## config.mk

```make
export PLATFORM = asap7
export DESIGN_NAME = ps2_kbd_mmio
export DESIGN_NICKNAME = d
export VERILOG_FILES = /design/src/rtl/core_pkg.sv /design/src/rtl/ps2_kbd_pkg.sv /design/src/rtl/ps2_rx_fifo.sv /design/src/rtl/ps2_kbd_mmio.sv
export SDC_FILE = /design/constraint.sdc
export NUM_CORES = 1
export LEC_CHECK = 0
export ABC_AREA = 1
export BUFFER_PORTS_ARGS = -buffer_cell BUFx4_ASAP7_75t_R
export CAP_MARGIN = 10
export CORE_MARGIN = 1
export CORE_UTILIZATION = 35
export CORNER = BC
export DETAILED_ROUTE_END_ITERATION = 10
export GPL_ROUTABILITY_DRIVEN = 0
export HOLD_SLACK_MARGIN = 6.0
export SYNTH_ARGS = -nofsm -noshare
export SYNTH_HDL_FRONTEND = slang
export SYNTH_SLANG_ARGS = --single-unit
```

## constraint.sdc

```tcl
# times in ps, capacitances in fF
create_clock -name i_clk -period 340 [get_ports i_clk]
set_input_delay 17 -clock i_clk [delete_from_list [all_inputs] [get_ports i_clk]]
set_output_delay 17 -clock i_clk [all_outputs]
set_load 1 [all_outputs]
```

## src/rtl/core_pkg.sv

```systemverilog
// Core-side shared types used by data-memory peripherals.
package core_pkg;

  typedef struct packed {
    logic memRead;
    logic memWrite;
  } mem_ctrl_t;

endpackage

```

## src/rtl/ps2_kbd_pkg.sv

```systemverilog
// Shared constants and types for the PS/2 keyboard MMIO receiver.
package ps2_kbd_pkg;

  // Word offsets decoded from i_addr[3:2]
  localparam logic [1:0] REG_DATA   = 2'd0;
  localparam logic [1:0] REG_STATUS = 2'd1;
  localparam logic [1:0] REG_CTRL   = 2'd2;
  localparam logic [1:0] REG_RSVD   = 2'd3;

  // STATUS register bit positions
  localparam int ST_NOT_EMPTY = 0;
  localparam int ST_OVERFLOW  = 1;
  localparam int ST_FRAME_ERR = 2;
  localparam int ST_OCC_LSB   = 8;

  localparam int CTRL_RX_EN = 0;

  typedef enum logic [1:0] {
    IDLE   = 2'd0,
    DATA   = 2'd1,
    PARITY = 2'd2,
    STOP   = 2'd3
  } ps2_state_e;

  // PS/2 uses odd parity across the eight data bits plus the parity bit.
  function automatic logic odd_parity_ok(input logic [7:0] data, input logic par);
    return ^{data, par};
  endfunction

endpackage

```

## src/rtl/ps2_rx_fifo.sv

```systemverilog
// Synchronous scan-code FIFO; a pop on a full FIFO frees the slot for a same-cycle push.
module ps2_rx_fifo #(
  parameter int DEPTH = 8,
  parameter int WIDTH = 8
) (
  input  logic                     clk,
  input  logic                     rst,
  input  logic                     push,
  input  logic                     pop,
  input  logic [WIDTH-1:0]         din,
  output logic [WIDTH-1:0]         dout,
  output logic                     full,
  output logic                     empty,
  output logic [$clog2(DEPTH):0]   count,
  output logic                     overflow
);

  localparam int AW = $clog2(DEPTH);
  localparam logic [AW:0] DEPTH_L = (AW+1)'(DEPTH);

  logic [WIDTH-1:0] mem [DEPTH];
  logic [AW-1:0]    wr_ptr;
  logic [AW-1:0]    rd_ptr;
  logic [AW:0]      cnt;
  logic             pop_ok;
  logic             push_ok;

  assign empty    = (cnt == '0);
  assign full     = (cnt == DEPTH_L);
  assign pop_ok   = pop && !empty;
  assign push_ok  = push && (!full || pop_ok);
  assign overflow = push && !push_ok;
  assign count    = cnt;
  assign dout     = mem[rd_ptr];

  always_ff @(posedge clk or posedge rst) begin
    if (rst) begin
      wr_ptr <= '0;
      rd_ptr <= '0;
      cnt    <= '0;
    end else begin
      if (push_ok) wr_ptr <= wr_ptr + 1'b1;
      if (pop_ok)  rd_ptr <= rd_ptr + 1'b1;
      case ({push_ok, pop_ok})
        2'b10:   cnt <= cnt + 1'b1;
        2'b01:   cnt <= cnt - 1'b1;
        default: cnt <= cnt;
      endcase
    end
  end

  // Storage is not reset; only the pointers define validity.
  always_ff @(posedge clk) begin
    if (push_ok) mem[wr_ptr] <= din;
  end

endmodule

```

## src/rtl/ps2_kbd_mmio.sv

```systemverilog
// Memory-mapped PS/2 keyboard receiver with scan-code FIFO and W1C status.
// Optional build macro PS2_KBD_PARITY_CHECK_EN drops bytes with bad parity.
module ps2_kbd_mmio
  import core_pkg::*;
  import ps2_kbd_pkg::*;
#(
  parameter int FIFO_DEPTH  = 8,
  parameter int TIMEOUT_CYC = 5000
) (
  input  logic        i_clk,
  input  logic        i_reset,
  input  logic        i_ps2_clk,
  input  logic        i_ps2_data,
  input  mem_ctrl_t   i_ctrl,
  input  logic [31:0] i_addr,
  input  logic [31:0] i_writeData,
  output logic [31:0] o_readData,
  output logic        o_irq,
  output ps2_state_e  o_dbg_state
);

  localparam int CW = $clog2(FIFO_DEPTH) + 1;
  localparam int TW = $clog2(TIMEOUT_CYC + 1);
  localparam logic [TW-1:0] TMO_MAX = TW'(TIMEOUT_CYC);

  // Handshake: a load or store is a single-cycle strobe (memRead/memWrite);
  // there is no ready/stall, the access completes on the clock edge ending it.

  logic [1:0] clk_sync;
  logic [1:0] data_sync;
  logic       clk_prev;
  logic       ps2_fall;
  logic       ps2_bit;

  always_ff @(posedge i_clk or posedge i_reset) begin
    if (i_reset) begin
      clk_sync  <= 2'b11;
      data_sync <= 2'b11;
      clk_prev  <= 1'b1;
    end else begin
      clk_sync  <= {clk_sync[0], i_ps2_clk};
      data_sync <= {data_sync[0], i_ps2_data};
      clk_prev  <= clk_sync[1];
    end
  end

  assign ps2_fall = clk_prev & ~clk_sync[1];
  assign ps2_bit  = data_sync[1];

  ps2_state_e      state, state_d;
  logic [2:0]      bit_cnt, bit_cnt_d;
  logic [7:0]      shift_q, shift_d;
  logic            parity_q, parity_d;
  logic [TW-1:0]   tmo_cnt, tmo_d;
  logic            rx_en_q;
  logic            parity_good;
  logic            rx_push;
  logic            frame_bad;

`ifdef PS2_KBD_PARITY_CHECK_EN
  assign parity_good = odd_parity_ok(shift_q, parity_q);
`else
  assign parity_good = 1'b1;
  logic unused_parity;
  assign unused_parity = parity_q;
`endif

  always_ff @(posedge i_clk or posedge i_reset) begin
    if (i_reset) begin
      state    <= IDLE;
      bit_cnt  <= '0;
      shift_q  <= '0;
      parity_q <= 1'b0;
      tmo_cnt  <= '0;
    end else begin
      state    <= state_d;
      bit_cnt  <= bit_cnt_d;
      shift_q  <= shift_d;
      parity_q <= parity_d;
      tmo_cnt  <= tmo_d;
    end
  end

  always_comb begin
    state_d   = state;
    bit_cnt_d = bit_cnt;
    shift_d   = shift_q;
    parity_d  = parity_q;
    tmo_d     = tmo_cnt;
    rx_push   = 1'b0;
    frame_bad = 1'b0;
    if (!rx_en_q) begin
      state_d = IDLE;
      tmo_d   = '0;
    end else if (state != IDLE && tmo_cnt == TMO_MAX) begin
      // Stalled partial frame is abandoned silently.
      state_d = IDLE;
      tmo_d   = '0;
    end else begin
      if (state != IDLE) tmo_d = ps2_fall ? '0 : tmo_cnt + 1'b1;
      if (ps2_fall) begin
        case (state)
          IDLE: begin
            if (!ps2_bit) begin
              state_d   = DATA;
              bit_cnt_d = '0;
              tmo_d     = '0;
            end
          end
          DATA: begin
            shift_d   = {ps2_bit, shift_q[7:1]};
            bit_cnt_d = bit_cnt + 1'b1;
            if (bit_cnt == 3'd7) state_d = PARITY;
          end
          PARITY: begin
            parity_d = ps2_bit;
            state_d  = STOP;
          end
          STOP: begin
            if (ps2_bit && parity_good) rx_push   = 1'b1;
            else                        frame_bad = 1'b1;
            state_d = IDLE;
          end
          default: state_d = IDLE;
        endcase
      end
    end
  end

  assign o_dbg_state = state;

  logic [7:0]    fifo_dout;
  logic          fifo_full;
  logic          fifo_empty;
  logic [CW-1:0] fifo_count;
  logic          fifo_ovf;
  logic          data_pop;
  logic [1:0]    sel;
  logic          store_status;
  logic          store_ctrl;

  assign sel          = i_addr[3:2];
  assign data_pop     = i_ctrl.memRead && (sel == REG_DATA);
  assign store_status = i_ctrl.memWrite && (sel == REG_STATUS);
  assign store_ctrl   = i_ctrl.memWrite && (sel == REG_CTRL);

  ps2_rx_fifo #(
    .DEPTH (FIFO_DEPTH),
    .WIDTH (8)
  ) u_fifo (
    .clk      (i_clk),
    .rst      (i_reset),
    .push     (rx_push),
    .pop      (data_pop),
    .din      (shift_q),
    .dout     (fifo_dout),
    .full     (fifo_full),
    .empty    (fifo_empty),
    .count    (fifo_count),
    .overflow (fifo_ovf)
  );

  logic overflow_q;
  logic frame_err_q;

  // A new error event in the same cycle as a W1C clear keeps the bit set.
  always_ff @(posedge i_clk or posedge i_reset) begin
    if (i_reset) begin
      overflow_q  <= 1'b0;
      frame_err_q <= 1'b0;
      rx_en_q     <= 1'b1;
    end else begin
      overflow_q  <= fifo_ovf  | (overflow_q  & ~(store_status & i_writeData[ST_OVERFLOW]));
      frame_err_q <= frame_bad | (frame_err_q & ~(store_status & i_writeData[ST_FRAME_ERR]));
      if (store_ctrl) rx_en_q <= i_writeData[CTRL_RX_EN];
    end
  end

  always_comb begin
    o_readData = '0;
    if (i_ctrl.memRead) begin
      case (sel)
        REG_DATA: begin
          if (!fifo_empty) o_readData[7:0] = fifo_dout;
        end
        REG_STATUS: begin
          o_readData[ST_NOT_EMPTY]         = !fifo_empty;
          o_readData[ST_OVERFLOW]          = overflow_q;
          o_readData[ST_FRAME_ERR]         = frame_err_q;
          o_readData[ST_OCC_LSB +: CW]     = fifo_count;
        end
        REG_CTRL: o_readData[CTRL_RX_EN] = rx_en_q;
        default:  o_readData = '0;
      endcase
    end
  end

  assign o_irq = !fifo_empty;

  logic unused_bits;
  assign unused_bits = ^{i_addr[31:4], i_addr[1:0], i_writeData[31:3], fifo_full};

endmodule

```

==> impl_metrics.csv, run 1 <==
group,metric,value,unit
critical_path,end_kind,"primary output",
sta,fmax,3590,MHz
drt,wirelength,1.54,mm
synth,seq_area_frac_synth,0.425,
floorplan,start_util,0.358,
cts,ctsResizeCount,0,
sta,maxSlewHeadroom,0.490,
cts,clockRootBuffer,"BUFx4",
cts,clkLatencyLatePin,52,ps
layout,fin_cells,821,
placement,hpwl,1.10,mm
drt,ant_nets,0,
sta,skew,5.22,ps
layout,final_cell_mix,"99 x AO21x1, 76 x INVx1, 66 x OAI21x1, 64 x DFFHQNx1, 48 x NOR2x1",
cts,cts_num_sinks,108,
grt,grt_max_degree,37,
sta,fin_setup_tns,0,ps
floorplan,die_x,17.4,um
hold_path,hold_path_class,"input pin to flip-flop",
synth,ys_types,35,
floorplan,fp.coreArea,232,um^2
drt,drt-initial-drc-count,98,
critical_path,startpoint_type,"flip-flop",
synth,synthCells,629,
sta,rsz0062_at_grt,"no",
critical_path,cp.arrival,262,ps
layout,layout-drive-gt1-share,0.182,
cts,tritoncts,"done",
cts,clk_pin_slew_worst_paths,27,ps
layout,n_antenna_cell,0,
critical_path,critPathKind,"flip-flop to primary output",
run,maxCapViolations,0,
pwr,p_leak,50.4,nW
layout,layout_commonest_cell,"AO21x1",
drt,vias,5370,
sta,slew_violations,0,
cts,clockBufferDepth,2,
drt,first_pass_iters,3,
synth,postSynthAreaPerCell,0.132,um^2
grt,grt-ovfl-total,0,
grt,grt_pass1_vias,5222,
drt,drc_errors,0,
layout,final_util,0.397,
placement,io_buffers,25,
pwr,ir_drop,0.00509,V
layout,design_area,92.0,um^2
sta,hold_viol,0,
sta,fin_crit_sh,0.820,
placement,post-place-cells,785,
grt,grt_pass1_wl,2.50,mm
cts,cts_setup_buffers,0,
drt,post_drt_wl_per_cell,1.87,um
critical_path,cp_max_fo,20,
pwr,powerDensity,16400,nW/um^2
drt,vias_per_cell,6.54,
placement,placed_area,88.2,um^2
layout,nets,775,
floorplan,num_io_pins,105,
cts,cts_buffers,9,
sta,setup_viol,0,
sta,finalCriticalPeriod,279,ps
floorplan,die-area,303,um^2
outcome,status,"finished, final reports clean",
synth,syn-cell-area,83.1,um^2
sta,worst_pin_slew,163,ps
synth,ys_ff_latch,108,
floorplan,num_rows,56,
floorplan,die_h,17.4,um
cts,htreeDepth,3,
layout,area_growth,10.7,%
critical_path,required,323,ps
synth,synthArstFlopShare,0.407,
synth,ys_warn_count,1,
grt,grt_use_total,0.0630,
synth,ys.flop_type,"DFFHQNx1",
cts,cts_hold_buf,20,
cells by family (layout without fill, tap and decap cells):
kind of cell / count (synthesis) / after routing / share of synthesized area
AOI/OAI and AO/OA: 207 / 207 / 0.253
and+or+nand+nor: 171 / 171 / 0.206
buffers and inverters: 130 / 148 / 0.0930
DFF: 108 / 108 / 0.425
xor gates and xnor gates: 10 / 10 / 0.0195
other: 2 / 64 / 0.00105
adders and majority gates: 1 / 1 / 0.00246
registers in the layout, indices dropped and copies added (netlist names):
signal	cells
clk_sync	2
rx_en_q	1
clk_prev	1
o_dbg_state	2
data_sync	2
frame_err_q	1
u_fifo.count	4
shift_q	8
u_fifo.rd_ptr	3
bit_cnt	3
u_fifo.mem	64
overflow_q	1
tmo_cnt	13
u_fifo.wr_ptr	3
worst max-delay path, stage by stage (launching register included):
cell and delay [ps]:
DFFASRHQNx1 46, INVx1 34, BUFx3 36, AO21x1 17
AO21x1 12, AND3x1 20, NOR3x1 14, BUFx4 25
layout make-up:
type                            instances  area (um^2)
Fill cell                            1144          140
Multi-Input combinational cell        389         39.9
Sequential cell                       108         35.3
Timing Repair Buffer                   54         4.80
Inverter                               78         3.48
Tap cell                              112         3.27
Tie cell                               64         2.80
Clock inverter                          6         1.22
Clock buffer                           10         1.15
final timing paths:
path | start | to | slack [ps] | cells after the start
min in group asynchronous | i_reset | tmo_cnt[8] | 9 | 2
max in group asynchronous | i_reset | u_fifo.count[3] | 257 | 3
worst max register to register | tmo_cnt[8] | u_fifo.wr_ptr[1] | 62 | 8
worst min-delay path | i_ctrl[0] | rx_en_q | 8 | 4
worst max-delay path | u_fifo.rd_ptr[0] | o_readData[7] | 61 | 7
worst min register to register | clk_sync[0] | clk_sync[1] | 32 | 1
cells in the mapped netlist, types with 6 or more instances:
cell type	instances	area share
DFFASRHQNx1	44	0.20
NAND2x2	13	0.023
AND3x1	34	0.036
BUFx3	8	0.0084
NOR3x1	8	0.015
AO21x1	99	0.10
OA21x2	23	0.028
BUFx2	39	0.034
NOR2x1	48	0.051
NAND2x1	46	0.048
XOR2x2	9	0.017
OAI21x1	66	0.093
DFFHQNx1	64	0.22
NAND3x1	6	0.012
INVx1	76	0.040
AOI21x1	9	0.013
report_power, final:
part	internal, mW	total (mW)	switching (mW)
Clock	0.0999	0.279	0.180
Sequential	0.525	0.645	0.120
Combinational	0.274	0.587	0.312
metal layers:
| layer | routed length [um] | global-route usage | share of wire |
|---|---|---|---|
| M2 | 655 | 0.151 | 0.43 |
| M3 | 728 | 0.124 | 0.47 |
| M4 | 125 | 0.0212 | 0.081 |
| M5 | 27 | 0.0115 | 0.018 |
| M6 | 0 | 0 | 0 |
| M7 | 0 | 0 | 0 |
through the flow:
| stage | power, mW | hold WS [ps] | worst slack (ps) |
|---|---|---|---|
| floorplan | 1.18 | 7.03 | 103 |
| global placement | 1.24 | 23.3 | 69.1 |
| detailed placement | 1.24 | 23.4 | 66.4 |
| CTS | 1.52 | 7.08 | 61.9 |
| global route | 1.56 | 6.19 | 48.9 |
| finish | 1.51 | 8.48 | 61.3 |
(Power assumes the default switching activity.)
==> inputs of run 2 (changes only) <==
==> constraint.sdc (replaced) <==
# times in ps, capacitances in fF
create_clock -name i_clk -period 220 [get_ports i_clk]
set_input_delay 11 -clock i_clk [delete_from_list [all_inputs] [get_ports i_clk]]
set_output_delay 11 -clock i_clk [all_outputs]
set_load 1 [all_outputs]
==> run 2 against run 1 <==
Net effect: the flow now finishes with violations (negative setup slack); wire length up 14%; global-route usage rose by 0.72 points; critical path depth increased by 1; worst setup slack lost 86 ps; sequential power rose by 53%; clock power grew 62%; design area up 14%; utilization increased by 5.6 points; clock-buffer cell count unchanged; flip-flop and latch count is the same; combinational power rose by 110%; via count is 12% higher.
==> impl_metrics.csv, run 2 (synthesized netlist as in run 1, its figures left out) <==
group,metric,value,unit
grt,grt_use_total,0.0702,
critical_path,end_kind,"primary output",
cts,tritoncts,"done",
critical_path,cp.arrival,234,ps
hold_path,hold_path_class,"input pin to flip-flop",
grt,grt_pass1_vias,5637,
sta,setup_slack,-24.9,ps
drt,drt-initial-drc-count,131,
cts,clockBufferDepth,2,
pwr,p_leak,67.6,nW
outcome,violations,"negative setup slack",
critical_path,required,209,ps
sta,rsz0062_at_grt,"yes",
sta,slew_violations,0,
drt,ant_nets,0,
placement,io_buffers,25,
sta,setup_viol,39,
sta,fmax,4080,MHz
layout,nets,873,
cts,clockRootBuffer,"BUFx4",
layout,largest_register_ffs,64,
sta,fin_crit_sh,1.11,
pwr,powerDensity,25400,nW/um^2
sta,skew,5.02,ps
cts,clkLatencyLatePin,52,ps
cts,cts_buffers,9,
layout,design_area,105,um^2
sta,finalCriticalPeriod,245,ps
outcome,status,"finished with violations",
layout,area_growth,26.2,%
floorplan,die_h,17.4,um
layout,n_antenna_cell,0,
floorplan,num_io_pins,105,
layout,final_util,0.452,
drt,drc_errors,0,
grt,grt_pass1_wl,2.75,mm
sta,maxSlewHeadroom,0.601,
drt,first_pass_iters,4,
floorplan,num_rows,56,
placement,placed_area,94.3,um^2
run,maxCapViolations,0,
cts,htreeDepth,3,
cts,cts_num_sinks,108,
placement,hpwl,1.21,mm
layout,top_register,"u_fifo.mem",
critical_path,critPathKind,"flip-flop to primary output",
grt,grt-ovfl-total,0,
layout,layout_commonest_cell,"AO21x1",
sta,hold_slack,8.29,ps
pwr,ir_drop,0.00739,V
cts,clk_pin_slew_worst_paths,26,ps
placement,place_ws,-13.8,ps
sta,worst_pin_slew,128,ps
drt,vias,6025,
floorplan,die_x,17.4,um
critical_path,cp_max_fo,6,
layout,top_regs,"u_fifo.mem x64, tmo_cnt x13, shift_q x8",
floorplan,start_util,0.358,
drt,vias_per_cell,6.56,
floorplan,die-area,303,um^2
grt,grt_max_degree,21,
sta,hold_viol,0,
critical_path,startpoint_type,"flip-flop",
layout,final_cell_mix,"99 x AO21x1, 71 x INVx1, 66 x OAI21x1, 64 x BUFx3, 64 x DFFHQNx1",
drt,post_drt_wl_per_cell,1.91,um
layout,layout-drive-gt1-share,0.310,
drt,wirelength,1.75,mm
floorplan,fp.coreArea,232,um^2
==> run 2: cell types whose count changed in the layout (fill, tap and decap cells not counted), sizes merged <==
cell	change
NAND2	+2
BUF	+95
CKINVDC	+1
==> run 2: routing by layer <==
| metal | vias to the layer above | GRT usage | wire, um | part of all wire |
|---|---|---|---|---|
| M3 | 336 | 0.139 | 834 | 0.48 |
| M6 | 0 | 0 | 0 | 0 |
| M4 | 35 | 0.0195 | 162 | 0.092 |
| M1 | 2321 | - | - | - |
| M2 | 3333 | 0.168 | 724 | 0.41 |
| M7 | - | 0 | 0 | 0 |
| M5 | 0 | 0.0152 | 30 | 0.017 |
==> run 2: worst paths after layout <==
kind | endpoint | slack [ps] | cells after the start | from
worst max-delay path | o_readData[0] | -25 | 8 | u_fifo.rd_ptr[0]
worst min-delay path | frame_err_q | 8 | 5 | i_ctrl[0]
worst max register to register | u_fifo.count[2] | -10 | 13 | tmo_cnt[3]
worst min register to register | clk_sync[1] | 32 | 1 | clk_sync[0]
max in group asynchronous | tmo_cnt[8] | 139 | 5 | i_reset
min in group asynchronous | o_dbg_state[1] | 13 | 4 | i_reset
==> run 2: cell type report <==
| type | count | area [um^2] |
|---|---|---|
| multi-input combinational | 391 | 41.3 |
| fill | 1126 | 127 |
| inverter | 78 | 3.70 |
| clock inverter | 6 | 1.50 |
| tie | 64 | 2.80 |
| tap | 112 | 3.27 |
| clock buffer | 10 | 1.15 |
| timing repair buffer | 149 | 15.7 |
| sequential | 108 | 35.3 |
| timing repair inverter | 1 | 0.0583 |
==> run 2: what timing repair did <==
item,4_1_cts,5_1_grt
pin swaps,21,17
setup buffers,16,10
hold endpoints to repair,13,0
setup endpoints to repair,54,84
gates resized for setup,60,32
hold buffers,23,0
cloned,8,3
==> run 2: power by group <==
| part | internal, mW | switching (mW) |
|---|---|---|
| clock | 0.160 | 0.293 |
| sequential | 0.811 | 0.173 |
| combinational | 0.642 | 0.587 |
==> run 2: worst max-delay path, stage by stage, from the launching register on <==
cell and delay (ps):
DFFASRHQNx1 52, BUFx10 22, BUFx12f 14, NOR2x2 7, AO21x1 16, OA211x2 22, OR2x2 17, AO21x1 16
BUFx4f 13
==> run 2: metrics by stage <==
stage / power, mW / instances / TNS [ps]
after floorplan: 1.82 / 691 / -430
after global placement: 2.00 / 845 / -115
after detailed placement: 2.01 / 845 / -177
after CTS: 2.60 / 908 / -294
after global routing: 2.75 / 919 / -830
final: 2.67 / 919 / -237
==> inputs of run 3 (changes only) <==
==> constraint.sdc (replaced) <==
# times in ps, capacitances in fF
create_clock -name i_clk -period 280 [get_ports i_clk]
set_input_delay 14 -clock i_clk [delete_from_list [all_inputs] [get_ports i_clk]]
set_output_delay 14 -clock i_clk [all_outputs]
set_load 1 [all_outputs]
==> run 3 against run 2 <==
Net effect: global-route usage fell by 0.62 points; clock-buffer cell count rose by 1; the run now ends clean; largest power group is now sequential cells; clock skew fell by 0.39 ps; worst setup slack improved by 33 ps; critical path depth fell by 1; flip-flop and latch count did not move.
==> impl_metrics.csv, run 3 (synthesized netlist as in run 1, its figures left out) <==
group,metric,value,unit
placement,io_buffers,25,
drt,vias_per_cell,6.50,
critical_path,crit_buf_inv,3,
layout,area_growth,12.2,%
critical_path,end_kind,"primary output",
grt,grt_pass1_wl,2.52,mm
layout,largest_register_ffs,64,
sta,slew_violations,0,
cts,clockRootBuffer,"BUFx4",
floorplan,start_util,0.358,
layout,n_antenna_cell,0,
floorplan,die_x,17.4,um
grt,grt_use_total,0.0639,
sta,setup_viol,0,
cts,clk_pin_slew_worst_paths,24,ps
drt,m2_length,650,um
drt,drt-initial-drc-count,94,
critical_path,crit_slowest_cell,"DFFASRHQNx1",
pwr,power_frac_seq,0.426,
run,maxCapViolations,0,
layout,layout_commonest_cell,"AO21x1",
cts,tritoncts,"done",
cts,cts_buffers,9,
pwr,ir_drop,0.00558,V
critical_path,critPathKind,"flip-flop to primary output",
critical_path,required,266,ps
sta,finalCriticalPeriod,272,ps
layout,design_area,93.2,um^2
drt,first_pass_iters,4,
drt,vias,5456,
pwr,p_switching,739,uW
placement,post-place-cells,790,
floorplan,die_h,17.4,um
critical_path,startpoint_type,"flip-flop",
floorplan,num_io_pins,105,
critical_path,max_stage_delay,46,ps
pwr,p_clk_frac,0.174,
grt,grt_pass1_vias,5206,
pwr,p_leak,52.6,nW
drt,wl_m3,754,um
drt,drc_errors,0,
sta,skew,4.63,ps
sta,worst_pin_slew,99.6,ps
pwr,powerDensity,19600,nW/um^2
sta,rsz0062_at_grt,"yes",
critical_path,cp.arrival,258,ps
layout,top_regs,"u_fifo.mem x64, tmo_cnt x13, shift_q x8",
floorplan,die-area,303,um^2
layout,nets,794,
cts,htreeDepth,3,
sta,hold_slack,10.1,ps
placement,placed_area,88.7,um^2
critical_path,path_cells,"INVx1, BUFx3, AO21x1, AO21x1, AND3x1, NOR3x1, BUFx4",
grt,grt_max_degree,37,
placement,hpwl,1.12,mm
grt,grt-ovfl-total,0,
sta,fmax,3680,MHz
drt,ant_nets,0,
pwr,power.internal,1.09,mW
layout,fillers,1170,
layout,final_cell_mix,"99 x AO21x1, 76 x INVx1, 66 x OAI21x1, 64 x DFFHQNx1, 48 x NOR2x1",
layout,layout-drive-gt1-share,0.203,
sta,setup_slack,8.19,ps
floorplan,fp.coreArea,232,um^2
drt,wirelength,1.55,mm
critical_path,crit_path_frequent_cell,"AO21x1",
cts,clkLatencyLatePin,51,ps
drt,post_drt_wl_per_cell,1.85,um
critical_path,cp_max_fo,20,
sta,maxSlewHeadroom,0.689,
outcome,status,"finished, final reports clean",
hold_path,hold_path_class,"input pin to flip-flop",
floorplan,num_rows,56,
critical_path,critPathTopFamily,"buffers and inverters",
layout,top_register,"u_fifo.mem",
sta,fin_crit_sh,0.971,
pwr,p_comb_frac,0.400,
pwr,p_sw_frac,0.404,
cts,cts_num_sinks,108,
layout,fin_cells,840,
placement,place_ws,13.8,ps
drt,m4_length,120,um
sta,hold_viol,0,
cts,clockBufferDepth,2,
run 3: cell types whose count changed in the layout (fill, tap and decap cells not counted), sizes merged:
| cell | delta |
|---|---|
| NAND2 | -2 |
| CKINVDC | -3 |
| INV | +1 |
| BUF | -75 |
run 3: worst reg2reg max path: cells and delay by family, from the launching register on:
family / cells / stage delay [ps]
buffers and inverters: 1 / 11
flip-flops: 1 / 52
AO/OA/AOI/OAI: 1 / 7
AND/OR/NAND/NOR: 6 / 187
run 3: area by class of cell:
cell class	count	area, um^2	share of cell area
multi-input cells	389	39.9	0.429
flip-flops and latches	108	35.3	0.379
repair buffers	73	6.53	0.0701
inverters	78	3.48	0.0374
well taps	112	3.27	0.0350
tie cells	64	2.80	0.0300
clock buffers	11	1.11	0.0119
clock inverters	5	0.744	0.00798
run 3: power groups by stage:
stage	clock [mW]	sequential [mW]	combinational, mW
detailed placement	0	0.806	0.707
global placement	0	0.804	0.700
floorplan	0	0.708	0.722
finish	0.318	0.778	0.731
global route	0.342	0.787	0.768
CTS	0.326	0.785	0.717
run 3: what timing repair did:
action	CTS	global route
hold endpoints to repair	14	1
resized for setup	0	1
hold buffers	23	1
endpoints found under the setup margin	0	6
setup buffers	0	10
run 3: worst paths after layout:
path | startpoint | endpoint | slack, ps | depth (start not counted)
max in group asynchronous | i_reset | data_sync[1] | 187 | 6
hold reg to reg | data_sync[0] | data_sync[1] | 31 | 1
min in group asynchronous | i_reset | tmo_cnt[9] | 18 | 5
setup / recovery | u_fifo.rd_ptr[0] | o_readData[7] | 8 | 7
hold / removal | i_ctrl[0] | frame_err_q | 10 | 5
setup reg to reg | u_fifo.count[2] | u_fifo.mem[5][2] | 10 | 8
run 3: metrics by stage:
| step | total power [mW] | util | TNS (ps) |
|---|---|---|---|
| after detailed placement | 1.51 | 0.382 | 0 |
| final | 1.83 | 0.402 | 0 |
| after CTS | 1.83 | 0.398 | 0 |
| after global placement | 1.50 | 0.382 | 0 |
| after floorplan | 1.43 | - | 0 |
| after global routing | 1.90 | 0.402 | -2.93 |
run 3: layer usage:
layer / track usage / share of wire / up-vias
M7: 0 / 0 / -
M6: 0 / 0 / 0
M5: 0.0127 / 0.017 / 0
M4: 0.0171 / 0.077 / 27
M3: 0.129 / 0.49 / 239
M2: 0.153 / 0.42 / 3030
M1: - / - / 2160
